**src/rtl/ascon_host_driver.sv**
```systemverilog
// ascon_host_driver: initiator-side driver for the ASCON core handshake.
// On a host go pulse it starts the core and then answers each core data request
// with one 64-bit word from a source memory: AD words first, then PT words, read
// from consecutive addresses starting at 0. Every ciphertext word the core emits
// goes to a destination memory starting at address 0. The final tag is captured.
//
// Ports:
//   clk_i, rst_i          clock, synchronous active-high reset
//   go_i                  host command pulse (accepted only when idle and core ready)
//   ad_size_i, pt_size_i  AD / PT word counts, latched on an accepted go
//   busy_o, done_o        run in progress, one-cycle completion pulse
//   err_o                 sticky protocol error, cleared by reset or an accepted go
//   src_*                 source read port (request pulse, data returns >= 1 cycle later)
//   dst_*                 destination write port for ciphertext words
//   core_*                handshake with the ASCON core
//   tag_o, tag_valid_o    captured tag, held until the next accepted go
module ascon_host_driver #(
  parameter int unsigned BLK_AD_AW = 10,
  parameter int unsigned BLK_PT_AW = 10,
  parameter int unsigned MEM_AW    = 12
) (
  input  logic                 clk_i,
  input  logic                 rst_i,
  input  logic                 go_i,
  input  logic [BLK_AD_AW-1:0] ad_size_i,
  input  logic [BLK_PT_AW-1:0] pt_size_i,
  output logic                 busy_o,
  output logic                 done_o,
  output logic                 err_o,
  output logic                 src_req_o,
  output logic [MEM_AW-1:0]    src_addr_o,
  input  logic [63:0]          src_rdata_i,
  input  logic                 src_rvalid_i,
  output logic                 dst_we_o,
  output logic [MEM_AW-1:0]    dst_addr_o,
  output logic [63:0]          dst_wdata_o,
  output logic                 core_start_o,
  output logic [63:0]          core_data_o,
  output logic                 core_data_valid_o,
  input  logic                 core_data_req_i,
  input  logic                 core_ready_i,
  input  logic                 core_done_i,
  input  logic                 core_ct_valid_i,
  input  logic [63:0]          core_ct_i,
  input  logic                 core_tag_valid_i,
  input  logic [127:0]         core_tag_i,
  output logic [127:0]         tag_o,
  output logic                 tag_valid_o
);

  // One extra bit so ad_size + pt_size never overflows.
  localparam int unsigned CntW = ((BLK_AD_AW > BLK_PT_AW) ? BLK_AD_AW : BLK_PT_AW) + 1;

  typedef enum logic [2:0] {
    StIdle,
    StStart,
    StServe,
    StFetch,
    StPresent,
    StDone
  } state_e;

  state_e               state_q;
  logic [BLK_PT_AW-1:0] pt_size_q;
  logic [CntW-1:0]      total_q;
  logic [CntW-1:0]      rd_ptr_q;
  logic [CntW-1:0]      wr_ptr_q;

  logic                 busy_q;
  logic                 done_q;
  logic                 err_q;
  logic                 src_req_q;
  logic [MEM_AW-1:0]    src_addr_q;
  logic                 dst_we_q;
  logic [MEM_AW-1:0]    dst_addr_q;
  logic [63:0]          dst_wdata_q;
  logic                 core_start_q;
  logic [63:0]          data_q;
  logic                 core_data_valid_q;
  logic [127:0]         tag_q;
  logic                 tag_valid_q;

  logic                 active;
  logic                 ct_room;
  logic                 ct_accept;
  logic                 ct_overflow;
  logic [CntW-1:0]      wr_ptr_next;

  assign active      = (state_q != StIdle);
  assign ct_room     = (wr_ptr_q < CntW'(pt_size_q));
  assign ct_accept   = active && core_ct_valid_i && ct_room;
  assign ct_overflow = active && core_ct_valid_i && !ct_room;
  // Write pointer including a ct word accepted this cycle, so the end-of-run
  // count check also sees a word that arrives together with core_done_i.
  assign wr_ptr_next = wr_ptr_q + CntW'(ct_accept);

  always_ff @(posedge clk_i) begin
    if (rst_i) begin
      state_q           <= StIdle;
      pt_size_q         <= '0;
      total_q           <= '0;
      rd_ptr_q          <= '0;
      wr_ptr_q          <= '0;
      busy_q            <= 1'b0;
      done_q            <= 1'b0;
      err_q             <= 1'b0;
      src_req_q         <= 1'b0;
      src_addr_q        <= '0;
      dst_we_q          <= 1'b0;
      dst_addr_q        <= '0;
      dst_wdata_q       <= '0;
      core_start_q      <= 1'b0;
      data_q            <= '0;
      core_data_valid_q <= 1'b0;
      tag_q             <= '0;
      tag_valid_q       <= 1'b0;
    end else begin
      core_start_q      <= 1'b0;
      src_req_q         <= 1'b0;
      core_data_valid_q <= 1'b0;
      done_q            <= 1'b0;
      dst_we_q          <= 1'b0;

      // Ciphertext capture runs alongside the request FSM.
      if (ct_accept) begin
        dst_we_q    <= 1'b1;
        dst_addr_q  <= MEM_AW'(wr_ptr_q);
        dst_wdata_q <= core_ct_i;
        wr_ptr_q    <= wr_ptr_next;
      end
      if (ct_overflow) begin
        err_q <= 1'b1;
      end

      if (active && core_tag_valid_i) begin
        tag_q       <= core_tag_i;
        tag_valid_q <= 1'b1;
        if (tag_valid_q) begin
          err_q <= 1'b1;
        end
      end

      unique case (state_q)
        StIdle: begin
          if (go_i && core_ready_i) begin
            pt_size_q    <= pt_size_i;
            total_q      <= CntW'(ad_size_i) + CntW'(pt_size_i);
            rd_ptr_q     <= '0;
            wr_ptr_q     <= '0;
            err_q        <= 1'b0;
            tag_q        <= '0;
            tag_valid_q  <= 1'b0;
            busy_q       <= 1'b1;
            core_start_q <= 1'b1;
            state_q      <= StStart;
          end
        end
        StStart: begin
          state_q <= StServe;
        end
        StServe: begin
          if (core_done_i) begin
            done_q  <= 1'b1;
            state_q <= StDone;
            if ((rd_ptr_q != total_q) || (wr_ptr_next != CntW'(pt_size_q))) begin
              err_q <= 1'b1;
            end
          end else if (core_data_req_i) begin
            if (rd_ptr_q < total_q) begin
              src_req_q  <= 1'b1;
              src_addr_q <= MEM_AW'(rd_ptr_q);
              state_q    <= StFetch;
            end else begin
              // Core asked for more words than the run holds.
              err_q <= 1'b1;
            end
          end
        end
        StFetch: begin
          if (core_done_i) begin
            err_q   <= 1'b1;
            done_q  <= 1'b1;
            state_q <= StDone;
          end else if (src_rvalid_i) begin
            data_q            <= src_rdata_i;
            core_data_valid_q <= 1'b1;
            state_q           <= StPresent;
          end
        end
        StPresent: begin
          rd_ptr_q <= rd_ptr_q + CntW'(1);
          state_q  <= StServe;
        end
        StDone: begin
          busy_q  <= 1'b0;
          state_q <= StIdle;
        end
        default: begin
          state_q <= StIdle;
        end
      endcase
    end
  end

  assign busy_o            = busy_q;
  assign done_o            = done_q;
  assign err_o             = err_q;
  assign src_req_o         = src_req_q;
  assign src_addr_o        = src_addr_q;
  assign dst_we_o          = dst_we_q;
  assign dst_addr_o        = dst_addr_q;
  assign dst_wdata_o       = dst_wdata_q;
  assign core_start_o      = core_start_q;
  assign core_data_o       = data_q;
  assign core_data_valid_o = core_data_valid_q;
  assign tag_o             = tag_q;
  assign tag_valid_o       = tag_valid_q;

endmodule

```
**config.mk**
```make
export PLATFORM = ihp-sg13g2
export DESIGN_NAME = ascon_host_driver
export DESIGN_NICKNAME = d
export VERILOG_FILES = /design/src/rtl/ascon_host_driver.sv
export SDC_FILE = /design/constraint.sdc
export NUM_CORES = 1
export LEC_CHECK = 0
export ABC_CLOCK_PERIOD_IN_PS = 2090
export BUFFER_PORTS_ARGS = -buffer_cell sg13g2_buf_1
export CAP_MARGIN = 20
export CORE_MARGIN = 20
export CORE_UTILIZATION = 30
export DETAILED_ROUTE_END_ITERATION = 12
export GPL_TIMING_DRIVEN = 0
export PLACE_DENSITY = 0.49
export SYNTH_ARGS = -nofsm -noshare
export SYNTH_HDL_FRONTEND = slang
export SYNTH_SLANG_ARGS = --single-unit
```
**constraint.sdc**
```tcl
create_clock -name clk_i -period 2.09 [get_ports clk_i]
set_input_delay 0.209 -clock clk_i [delete_from_list [all_inputs] [get_ports clk_i]]
set_output_delay 0.209 -clock clk_i [all_outputs]
set_load 0.01 [all_outputs]
```
# ---- Word-level counts from Yosys, hierarchy flattened
# Index checks and enable logic that the tools add are counted.
dict set report totals {
  out_inout_bits 288
  inputBits 285
  register_bits 332
}
dict set report op_classes {
  n_lt_le_gt_ge 2
  n_eq_ne 11
  n_addsub 3
  n_bitwise 6
  n_mux 35
  n_reduce_logical 23
}
# cell n
set ops {}
lappend ops {{$mux W128} 3}
lappend ops {{$mux W11} 4}
lappend ops {{$pmux W11 S2} 1}
lappend ops {{$mux W1} 18}
lappend ops {{$mux W3} 6}
lappend ops {{$pmux W3 S4} 1}
lappend ops {{$add A10 B10 Y11} 1}
lappend ops {{$add A11 B1 Y11} 1}
lappend ops {{$add A11 B1 Y11 const B} 1}
lappend ops {{$lt A11 B10 Y1} 1}
lappend ops {{$lt A11 B11 Y1} 1}
lappend ops {{$ne A11 B10 Y1} 1}
lappend ops {{$ne A11 B11 Y1} 1}
lappend ops {{$ne A3 B3 Y1 const B} 3}
lappend ops {{$reduce_and A4 Y1} 2}
lappend ops {{$reduce_or A2 Y1} 4}
lappend ops {{$eq A3 B2 Y1 const B} 2}
lappend ops {{$eq A3 B3 Y1 const B} 2}
lappend ops {{$not A1 Y1} 6}
lappend ops {{$reduce_and A2 Y1} 3}
lappend ops {{$logic_and A1 B1 Y1} 5}
lappend ops {{$reduce_bool A2 Y1} 2}
lappend ops {{$reduce_or A4 Y1} 1}
lappend ops {{$eq A3 B1 Y1 const B} 1}
lappend ops {{9 further kinds} 9}

# ---- Logic depth before layout (Yosys ltp)
# Gate-level depths: netlist of the first run.
dict set report depth {
  ltp_word 10
  mapped_depth 13
  depth_no_buf 9
}

# ---- Worst setup path after synthesis of the first run
# OpenSTA, ideal clock, no wires.
dict set report synth_timing {
  path_type {reg2reg}
  from {reg wr_ptr_q[8]}
  to {reg err_q, in the netlist err_o}
  path_slack_ns 0.604
  setup_ns 0.124
  stages_incl_launch_ff 12
  arrival_ns 1.362
  period_less_slack_ns 1.486
  path_cell_list {dfrbpq_1 buf_8 nand2b_2 a221oi_1 nand2_2 nor2_2 a21o_2 buf_8 and4_1 a221oi_1 nor4_2 a21oi_1}
}
dict set report synth_between {
  elab_chain_len 10
  word_cells_on_any_way 17
}
# item line
set synth_lines {}
lappend synth_lines {{start: declaration} 67} ;# logic [CntW-1:0] wr_ptr_q;
lappend synth_lines {{start signal: assignment} 129} ;# wr_ptr_q <= wr_ptr_next;
lappend synth_lines {{branches (longest 9 deep; another with $lt A11 B10 Y1)} --}
lappend synth_lines {{$pmux W1 S3 *} 143} ;# unique case (state_q)
lappend synth_lines {{end signal: assignment} 150} ;# err_q <= 1'b0;
lappend synth_lines {{end signal: assignment} 166} ;# err_q <= 1'b1;
lappend synth_lines {{end signal: assignment} 175} ;# err_q <= 1'b1;
lappend synth_lines {{end: declaration} 71} ;# logic err_q;
# Mark *: on every way between the ends.
# A chain may end at the register's enable or synchronous reset.

# ---- Worst setup path in the final report of the first run
dict set report layout_timing {
  from {reg wr_ptr_q[6]}
  to {reg err_q, in the netlist err_o}
}
# The elaborated chain is that of the path after synthesis.

==> flow_metrics.tcl, run 1 <==
set metrics [dict create \
    initial_utilization_pct 30.3 \
    grt_first_pass_wirelength_um 118000 \
    grt_setup_unrepaired "no" \
    worstPathCellList "buf_8 -> buf_1 -> nand2b_1 -> nand4_1 -> a21oi_1 -> o21ai_1 -> buf_4 -> a21o_2 -> buf_8 -> buf_8 -> buf_2 -> a21oi_1 -> a221oi_1 -> nor4_2 -> a21oi_1" \
    stdcell_area_mm2 0.0379 \
    area_growth_syn_to_layout_pct 35.5 \
    grt_start_max_net_pins 9 \
    pre_cts_slack_ns -0.210 \
    path_class "register to register" \
    grt_antenna_before_repair 0 \
    die_height_um 345 \
    post_synth_instance_area_mm2 0.0279 \
    first_global_vias 15300 \
    post-route-worst-setup-slack_ns 0.146 \
    worst-slew-pin-transition_ns 0.391 \
    row_count 80 \
    yosysUniqueCellTypes 39 \
    seqCellArea_mm2 0.0163 \
    worst_clock_skew_ns 0.00549 \
    remaining_drc_errors 0 \
    drive_gt1_share_pct 4.58 \
    yosys_warnings 1 \
    final-hold-violation-count 0 \
    layout_min_cycle_time_ns 1.94 \
    detailroute.via_count 14100 \
    largest_voltage_drop_on_the_vdd_net_v 0.0228 \
    via_per_inst 5.07 \
    avgRoutedWirePerCell_um 29.9 \
    die-width_um 345 \
    run_status "finished, final reports clean" \
    crit_path_end_kind "register" \
    drv.max_cap_violation_count 0 \
    critical_path.n_buffers_inverters 6 \
    clock_latency_ns 0.29 \
    cp_max_fo 8 \
    clk_root_buffer_cell "sg13g2_buf_16" \
    post-route-period-util_pct 93.0 \
    insertedDiodeCount 0 \
    final_core_util_pct 41.1 \
    critical-path-max-stage-delay_ns 0.20 \
    globalplace.congestion 0.617 \
    area_of_combinational_cells_with_multiple_inputs_mm2 0.0103 \
    netlist_instances 1713 \
    htree_num_levels 3 \
    hp-class "input port to register" \
    top_level_ports 573 \
    worst_path_dominant_cell_family "buffers and inverters" \
    grt_overflow_total 0 \
    fin_worst_hold_slack_ns 0.0886 \
    post_dp_cell_area_mm2 0.0352 \
    finish.net_count 3053 \
    wl_um 83000 \
    input_output_buffers 563 \
    timing.final.max_slew_violations 0 \
    fanout_violations 0 \
    power.density_mw_per_mm2 468 \
    clock_transition_at_the_register_clock_pins_on_the_worst_setup_and_hold_paths_after_cts_ns 0.02 \
    final-instance-count-excl-fill 2773 \
    fp.coreArea_mm2 0.0922 \
    cpMaxStageDelayCell "sg13g2_nor4_2" \
    synth_area_per_cell_um2 16.3 \
    clock_sink_count 332 \
    critical_path.startpoint_type "register" \
    tapcell.inserted 0 \
    clock_tree.buffer_depth 3 \
    p_leak_nw 3520 \
    final_antenna_net_count 0 \
    setup_violations 0 \
    fmax_ghz 0.514 \
    tritoncts_clock_tree "done" \
    place_hpwl_um 69900 \
    die_area_mm2 0.119 \
    fill_cells 5936 \
    placedCellCount 2713 \
    grt_util_all_layers_pct 8.85 \
    drt_iter0_drc 482 \
    register_area_share_after_synthesis_pct 58.2 \
    number_of_optimization_iterations_in_the_first_detailed_route_pass 5 \
    tritoncts.num_buffers 51 \
    yosys_register_bits 332 \
    max-slew-margin-rel_pct 84.4 \
    critical_path_data_required_time_ns 2.25 \
    cp.arrival_ns 2.10 \
]
worst min-delay path, cell delays in order:
cell and delay (ns):
sg13g2_buf_1 0.05, sg13g2_nand2_1 0.03, sg13g2_a21oi_1 0.04
area by class of cell:
cell class / instances / share of cell area [%]
plain buffers: 135 / 3.26
multi-input cells: 1211 / 27.1
clock inverters: 1 / 0.0287
clock buffers: 57 / 6.83
inverters: 32 / 0.460
flip-flops and latches: 332 / 42.9
tie cells: 334 / 6.40
repair buffers: 671 / 13.0
logic make-up after synthesis:
family	after synthesis	synth area share, %
multiplexers	2	0.130
XOR/XNOR	30	1.56
AO/OA/AOI/OAI	397	13.3
flip-flops	332	58.2
other	2	0.0519
buffers and inverters	168	5.05
AND/OR/NAND/NOR	782	21.8
through the flow:
step / setup TNS [ns] / total power [mW]
global placement: 0 / 11.6
CTS: 0 / 17.8
detailed placement: -8.09 / 11.8
finish: 0 / 17.7
global route: 0 / 18.4
floorplan: 0 / 10.7
cell usage after synthesis:
cell,n,share of area [%]
sg13g2_nand2b_1,36,1.2
sg13g2_a21o_2,1,0.052
sg13g2_or4_1,1,0.052
sg13g2_buf_2,20,0.65
sg13g2_mux2_1,2,0.13
sg13g2_a21o_1,8,0.36
sg13g2_nor3_1,7,0.23
sg13g2_nand3b_1,1,0.045
sg13g2_nor4_1,4,0.16
sg13g2_nor4_2,4,0.31
sg13g2_o21ai_1,39,1.3
sg13g2_nand4_1,11,0.43
sg13g2_dfrbpq_1,332,58
sg13g2_nor3_2,2,0.12
sg13g2_buf_4,7,0.36
sg13g2_inv_1,32,0.62
sg13g2_nand2b_2,1,0.052
sg13g2_nand3_1,15,0.49
sg13g2_or2_1,4,0.13
sg13g2_tiehi,1,0.026
sg13g2_xnor2_1,24,1.2
sg13g2_xor2_1,6,0.31
sg13g2_nor2_1,51,1.3
sg13g2_a21oi_1,332,11
sg13g2_and4_1,5,0.26
sg13g2_nand2_1,601,16
sg13g2_or3_1,4,0.18
sg13g2_a221oi_1,8,0.42
sg13g2_a21oi_2,2,0.10
sg13g2_buf_1,99,2.6
sg13g2_and3_2,1,0.045
sg13g2_a22oi_1,7,0.27
sg13g2_tielo,1,0.026
sg13g2_nand2_2,1,0.039
sg13g2_and3_1,2,0.091
sg13g2_buf_8,10,0.84
sg13g2_nor2b_1,16,0.52
sg13g2_and2_1,12,0.39
sg13g2_nor2_2,3,0.12
state kept, by name (all words and copies together) (netlist names):
register           cells
rd_ptr_q              11
tag_o                128
dst_addr_o            11
total_q               11
done_o                 1
dst_wdata_o           64
tag_valid_o            1
dst_we_o               1
core_start_o           1
err_o                  1
pt_size_q             10
busy_o                 1
core_data_valid_o      1
src_req_o              1
src_addr_o            11
state_q                3
wr_ptr_q              11
core_data_o           64
timing repair:
item / CTS / global route
setup buffers: 3 / 0
endpoints found under the setup margin: 90 / 39
pin swaps: 1 / 0
hold buffers: 0 / 0
resized for setup: 4 / 13
worst paths after layout:
check,start,endpoint,slack (ns),depth (start not counted)
max,wr_ptr_q[6],err_o,0.15,15
min,core_ct_i[14],dst_wdata_o[14],0.09,3
max reg2reg,wr_ptr_q[6],err_o,0.15,15
min reg2reg,dst_addr_o[10],dst_addr_o[10],0.27,2
cell usage in the layout (no fill, tap or decap), types with 2 or more instances in the layout:
cell / Yosys / routed
sg13g2_a221oi_1: 8 / 8
sg13g2_nor4_2: 4 / 4
sg13g2_and4_1: 5 / 5
sg13g2_tielo: 1 / 2
sg13g2_nand3_1: 15 / 15
sg13g2_buf_8: 10 / 11
sg13g2_inv_1: 32 / 32
sg13g2_buf_16: 0 / 57
sg13g2_nor3_2: 2 / 2
sg13g2_buf_2: 20 / 33
sg13g2_or3_1: 4 / 4
sg13g2_nand2_1: 601 / 601
sg13g2_and2_1: 12 / 12
sg13g2_and3_1: 2 / 2
sg13g2_a22oi_1: 7 / 7
sg13g2_nor4_1: 4 / 4
sg13g2_mux2_1: 2 / 2
sg13g2_nor2_2: 3 / 4
sg13g2_dfrbpq_1: 332 / 332
sg13g2_a21oi_2: 2 / 3
sg13g2_nand2b_1: 36 / 36
sg13g2_nor2_1: 51 / 50
sg13g2_nor3_1: 7 / 7
sg13g2_nor2b_1: 16 / 16
sg13g2_nand4_1: 11 / 11
sg13g2_buf_4: 7 / 8
sg13g2_a21o_1: 8 / 8
sg13g2_xor2_1: 6 / 6
sg13g2_tiehi: 1 / 332
sg13g2_or2_1: 4 / 4
sg13g2_buf_1: 99 / 754
sg13g2_o21ai_1: 39 / 39
sg13g2_a21oi_1: 332 / 331
sg13g2_xnor2_1: 24 / 24
power by group:
part | switching (mW) | total (mW) | internal (mW)
Clock | 2.03 | 6.00 | 3.97
Sequential | 0.161 | 9.46 | 9.30
Combinational | 1.47 | 2.27 | 0.800
Total | 3.66 | 17.7 | 14.1
metal layers:
layer / track usage [%] / share of wire [%] / routed length (um)
Metal2: 18.6 / 45 / 37700
Metal5: 0 / 0 / 0
Metal4: 0 / 0.96 / 798
Metal3: 16.9 / 54 / 44500
No activity file was read; power rests on OpenSTA's default activity.
==> run 2: changes to the inputs <==
==> config.mk (replaced) <==
export PLATFORM = ihp-sg13g2
export DESIGN_NAME = ascon_host_driver
export DESIGN_NICKNAME = d
export VERILOG_FILES = /design/src/rtl/ascon_host_driver.sv
export SDC_FILE = /design/constraint.sdc
export NUM_CORES = 1
export LEC_CHECK = 0
export ABC_CLOCK_PERIOD_IN_PS = 1770
export BUFFER_PORTS_ARGS = -buffer_cell sg13g2_buf_1
export CORE_MARGIN = 17
export CORE_UTILIZATION = 30
export DETAILED_ROUTE_END_ITERATION = 12
export GPL_TIMING_DRIVEN = 0
export PLACE_DENSITY = 0.51
export SYNTH_ARGS = -nofsm -noshare
export SYNTH_HDL_FRONTEND = slang
export SYNTH_SLANG_ARGS = --single-unit
==> constraint.sdc (replaced) <==
create_clock -name clk_i -period 1.77 [get_ports clk_i]
set_input_delay 0.177 -clock clk_i [delete_from_list [all_inputs] [get_ports clk_i]]
set_output_delay 0.177 -clock clk_i [all_outputs]
set_load 0.01 [all_outputs]
==> flow_metrics.tcl, run 2 (synthesis results as in run 1) <==
set metrics [dict create \
    run_status "finished with violations" \
    violated_checks "fanout limit" \
    grt_setup_unrepaired "yes" \
    path_class "register to register" \
    die-width_um 339 \
    grt_overflow_total 0 \
    first_global_vias 15500 \
    critical_path.endpoint "err_o" \
    row_count 80 \
    timing.final.max_slew_violations 0 \
    critical_path_data_required_time_ns 1.93 \
    max-slew-margin-rel_pct 86.7 \
    worst-slew-pin-transition_ns 0.333 \
    die_height_um 339 \
    grt_antenna_before_repair 0 \
    worst_clock_skew_ns 0.00682 \
    place_hpwl_um 68500 \
    clock_tree.buffer_depth 3 \
    drive_gt1_share_pct 6.25 \
    grt_first_pass_wirelength_um 119000 \
    final_antenna_net_count 0 \
    fanout_violations 1 \
    setup_violations 0 \
    r2r-end "err_o" \
    detailroute.via_count 14400 \
    layout_min_cycle_time_ns 1.72 \
    fp.coreArea_mm2 0.0922 \
    post-route-period-util_pct 97.2 \
    finish.net_count 3081 \
    clk_root_buffer_cell "sg13g2_buf_16" \
    via_per_inst 5.12 \
    avgRoutedWirePerCell_um 29.2 \
    timing.reg2reg.setup_slack_ns 0.05 \
    power.density_mw_per_mm2 548 \
    grt_util_all_layers_pct 9.12 \
    final_cell_mix "sg13g2_buf_1, sg13g2_nand2_1, sg13g2_tiehi" \
    tritoncts_clock_tree "done" \
    largest_voltage_drop_on_the_vdd_net_v 0.0145 \
    clock_latency_ns 0.29 \
    critical_path.reg2reg.startpoint "wr_ptr_q[6]" \
    htree_num_levels 3 \
    stdcell_area_mm2 0.0386 \
    flip_flop_count_of_the_largest_register_all_copies_and_words_added 128 \
    hp-class "input port to register" \
    cp-startpoint "wr_ptr_q[6]" \
    overall_power_mw 21.2 \
    cp.arrival_ns 1.88 \
    hold_path_startpoint "core_tag_i[101]" \
    crit_path_end_kind "register" \
    input_output_buffers 563 \
    cp_max_fo 8 \
    drv.max_cap_violation_count 0 \
    p_leak_nw 3520 \
    fmax_ghz 0.581 \
    top_level_ports 573 \
    final_common_cell "sg13g2_buf_1" \
    remaining_drc_errors 0 \
    post_dp_cell_area_mm2 0.0352 \
    final-hold-violation-count 0 \
    area_growth_syn_to_layout_pct 38.3 \
    tapcell.inserted 0 \
    number_of_optimization_iterations_in_the_first_detailed_route_pass 5 \
    critical_path.startpoint_type "register" \
    globalplace.congestion 0.614 \
    drt_iter0_drc 502 \
    fin_worst_hold_slack_ns 0.0553 \
    tritoncts.num_buffers 51 \
    initial_utilization_pct 30.3 \
    grt_start_max_net_pins 9 \
    wl_um 81900 \
    r2r_cells 15 \
    die_area_mm2 0.115 \
    clock_sink_count 332 \
    clock_transition_at_the_register_clock_pins_on_the_worst_setup_and_hold_paths_after_cts_ns 0.02 \
]
[run 2: cell count changes in the layout (fill, tap and decap cells not counted), sizes merged]
cell and delta:
antennanp +1, buf +24, dlygate4sd3 +4
[run 2: metal layers]
metal   vias to the layer above  global-route usage [%]  wire length [um]
Metal1                     7722                       -                 -
Metal2                     6460                    18.8             37000
Metal3                      168                    17.6             43900
Metal4                        5                  0.0367               991
Metal5                        -                       0                16
[run 2: power by group]
part / switching (mW) / internal (mW)
Sequential: 0.191 / 11.0
Clock: 2.42 / 4.68
Combinational: 1.77 / 1.13
[run 2: timing repair]
item / CTS / global route
hold endpoints to repair: 1 / 3
setup buffers: 16 / 12
setup endpoints to repair: 196 / 246
pin swaps: 12 / 18
hold buffers: 1 / 3
gates resized for setup: 49 / 60
[run 2: area by class of cell]
cell class | count | area, um2
tie cells | 334 | 2420
flip-flops and latches | 332 | 16300
diodes | 1 | 5.44
inverters | 32 | 174
clock buffers | 57 | 2590
repair buffers | 700 | 5450
fillers | 5807 | 53500
multi-input cells | 1211 | 10300
plain buffers | 134 | 1380
clock inverters | 1 | 10.9
[run 2: metrics by stage]
stage,TNS (ns),utilization (%),std cells,worst slack (ns)
2_1_floorplan,0,-,2045,0.284
3_3_place_gp,-3.47,37.4,2608,-0.168
6_report,0,41.9,2802,0.0489
4_1_cts,0,41.4,2787,0.00113
3_5_place_dp,-46.69,38.2,2713,-0.506
5_1_grt,-0.197,41.9,2801,-0.0505
[run 2: worst max-delay path, cell delays in order, from the launching register on]
cell	delay (ns)
sg13g2_dfrbpq_1	0.18
sg13g2_buf_8	0.08
sg13g2_buf_4	0.10
sg13g2_nand2b_1	0.09
sg13g2_nand4_1	0.11
sg13g2_a21oi_1	0.10
sg13g2_o21ai_1	0.06
sg13g2_buf_4	0.09
sg13g2_a21o_2	0.14
sg13g2_buf_8	0.09
sg13g2_buf_16	0.07
sg13g2_buf_16	0.07
sg13g2_a21oi_2	0.05
sg13g2_a221oi_1	0.05
sg13g2_nor4_2	0.20
sg13g2_a21oi_1	0.10
[run 2: how the worst min path moves through the flow]
stage,endpoint,slack (ns),cells after the start
after floorplan,total_q[9],0.27,2
after global placement,dst_addr_o[10],0.27,2
after detailed placement,dst_addr_o[10],0.27,2
after CTS,dst_wdata_o[20],0.0002,3
after global routing,dst_wdata_o[24],0.001,3
final,tag_o[101],0.06,3
==> run 3: changes to the inputs <==
--- a/config.mk
+++ b/config.mk
@@ -5,13 +5,13 @@
 export SDC_FILE = /design/constraint.sdc
 export NUM_CORES = 1
 export LEC_CHECK = 0
-export ABC_CLOCK_PERIOD_IN_PS = 1770
+export ABC_CLOCK_PERIOD_IN_PS = 1900
 export BUFFER_PORTS_ARGS = -buffer_cell sg13g2_buf_1
 export CORE_MARGIN = 17
 export CORE_UTILIZATION = 30
 export DETAILED_ROUTE_END_ITERATION = 12
 export GPL_TIMING_DRIVEN = 0
-export PLACE_DENSITY = 0.51
+export PLACE_DENSITY = 0.49
 export SYNTH_ARGS = -nofsm -noshare
 export SYNTH_HDL_FRONTEND = slang
 export SYNTH_SLANG_ARGS = --single-unit
==> constraint.sdc (replaced) <==
create_clock -name clk_i -period 1.9 [get_ports clk_i]
set_input_delay 0.19 -clock clk_i [delete_from_list [all_inputs] [get_ports clk_i]]
set_output_delay 0.19 -clock clk_i [all_outputs]
set_load 0.01 [all_outputs]
==> flow_metrics.tcl, run 3 (synthesis results as in run 1) <==
set metrics [dict create \
    run_status "finished, final reports clean" \
    hold_buffers 0 \
    fill_cells 5893 \
    clock_latency_ns 0.29 \
    die_height_um 339 \
    layout_min_cycle_time_ns 1.79 \
    amount_of_wire_on_metal4_after_detailed_routing_um 725 \
    stdcell_area_mm2 0.0382 \
    worstPathCellList "buf_8 -> buf_4 -> nand2b_1 -> nand4_1 -> a21oi_1 -> o21ai_1 -> buf_4 -> a21o_2 -> buf_8 -> buf_8 -> buf_8 -> a21oi_1 -> a221oi_1 -> nor4_2 -> a21oi_1" \
    p_leak_nw 3520 \
    final_cell_mix "sg13g2_buf_1, sg13g2_nand2_1, sg13g2_tiehi" \
    drive_gt1_share_pct 5.25 \
    area_of_combinational_cells_with_multiple_inputs_mm2 0.0103 \
    critical-path-max-stage-delay_ns 0.18 \
    power.density_mw_per_mm2 514 \
    clkPwrFrac_pct 33.8 \
    path_class "register to register" \
    largest_voltage_drop_on_the_vdd_net_v 0.0174 \
    finish.net_count 3061 \
    intPower_mw 15.5 \
    insertedDiodeCount 0 \
    clk_root_buffer_cell "sg13g2_buf_16" \
    place_hpwl_um 68400 \
    fmax_ghz 0.557 \
    critical_path_data_required_time_ns 2.06 \
    grt_antenna_before_repair 0 \
    tapcell.inserted 0 \
    final_antenna_net_count 0 \
    seq_power_share_pct 53.0 \
    fp.coreArea_mm2 0.0922 \
    die-width_um 339 \
    input_output_buffers 563 \
    number_of_optimization_iterations_in_the_first_detailed_route_pass 4 \
    avgRoutedWirePerCell_um 29.6 \
    drt_iter0_drc 599 \
    total_switching_power_mw 4.07 \
    post-route-period-util_pct 94.4 \
    grt_start_max_net_pins 9 \
    final-hold-violation-count 0 \
    flip_flop_count_of_the_largest_register_all_copies_and_words_added 128 \
    timing.critical_path.mode_cell "sg13g2_buf_8" \
    htree_num_levels 3 \
    grt_first_pass_wirelength_um 119000 \
    combPwrFrac_pct 13.2 \
    route.layer.metal2.wl_um 37700 \
    worst-slew-pin-transition_ns 0.385 \
    setup_violations 0 \
    clock_transition_at_the_register_clock_pins_on_the_worst_setup_and_hold_paths_after_cts_ns 0.03 \
    tritoncts.num_buffers 51 \
    crit_path_end_kind "register" \
    drv.max_cap_violation_count 0 \
    critical_path.startpoint_type "register" \
    post_dp_cell_area_mm2 0.0352 \
    routed-wl-metal3_um 43700 \
    final_common_cell "sg13g2_buf_1" \
    cpMaxStageDelayCell "sg13g2_dfrbpq_1" \
    cp.arrival_ns 1.95 \
    overall_power_mw 19.6 \
    first_global_vias 15500 \
    worst_clock_skew_ns 0.0105 \
    top_level_ports 573 \
    clock_tree.buffer_depth 3 \
    fanout_violations 0 \
    wl_um 82200 \
    cp_max_fo 8 \
    globalplace.congestion 0.612 \
    seqCellArea_mm2 0.0163 \
    tritoncts_clock_tree "done" \
    critical_path.n_buffers_inverters 6 \
    timing.final.max_slew_violations 0 \
    clock_sink_count 332 \
    max-slew-margin-rel_pct 84.6 \
    hp-class "input port to register" \
    area_growth_syn_to_layout_pct 36.5 \
    initial_utilization_pct 30.3 \
    row_count 80 \
    worst_path_dominant_cell_family "compound AO/OA/AOI/OAI gates" \
    detailroute.via_count 14100 \
    die_area_mm2 0.115 \
    fin_tns_setup_ns 0 \
    via_per_inst 5.09 \
    sw_frac_of_total_pct 20.8 \
    grt_util_all_layers_pct 9.13 \
    grt_overflow_total 0 \
    remaining_drc_errors 0 \
]
## run 3: routing by layer
metal	share of wire (%)	GRT usage [%]	up-vias
Metal1	-	-	7675
Metal3	53	17.3	104
Metal2	46	19.3	6363
Metal5	0.013	0	-
Metal4	0.88	0	2
## run 3: power by group through the flow
stage / logic [mW] / clock network, mW / registers, mW
after floorplan: 1.25 / 0 / 10.5
after global placement: 2.30 / 0 / 10.5
after detailed placement: 2.49 / 0 / 10.5
after CTS: 2.54 / 6.73 / 10.4
after global routing: 2.90 / 7.00 / 10.4
final: 2.59 / 6.63 / 10.4
## run 3: final cells by class
class | instances | area share, %
buffer | 135 | 3.30
clock buffer | 57 | 6.78
clock inverter | 1 | 0.0285
inverter | 32 | 0.457
multi-input combinational | 1211 | 27.0
sequential | 332 | 42.6
tie | 334 | 6.35
timing repair buffer | 679 | 13.5
## run 3: tightest hold or removal path, cell delays in order
cell and delay (ns):
sg13g2_buf_1 0.05, sg13g2_nand2_1 0.03, sg13g2_a21oi_1 0.05
## run 3: what timing repair did
action | CTS | global route
endpoints found under the setup margin | 121 | 209
setup buffers | 6 | 5
gates resized for setup | 24 | 34
gates cloned | 0 | 0
pin swaps | 4 | 11
## run 3: path summary, 6_finish.rpt
| kind | start | end | slack (ns) | cells past startpoint |
|---|---|---|---|---|
| worst max-delay path | wr_ptr_q[6] | err_o | 0.11 | 15 |
| worst min-delay path | core_tag_i[79] | tag_o[79] | 0.07 | 3 |
| worst max register to register | wr_ptr_q[6] | err_o | 0.11 | 15 |
| worst min register to register | dst_addr_o[10] | dst_addr_o[10] | 0.28 | 2 |
## run 3: metrics by stage
stage               hold slack [ns]  instances  setup WS (ns)  util, %
detailed placement            0.268       2713         -0.323     38.2
floorplan                     0.273       2045          0.414        -
finish                       0.0696       2781          0.105     41.4
global placement              0.267       2608        -0.0908     37.4
global route                 0.0139       2781       -0.00876     41.4
CTS                          0.0121       2776        0.00415     41.1
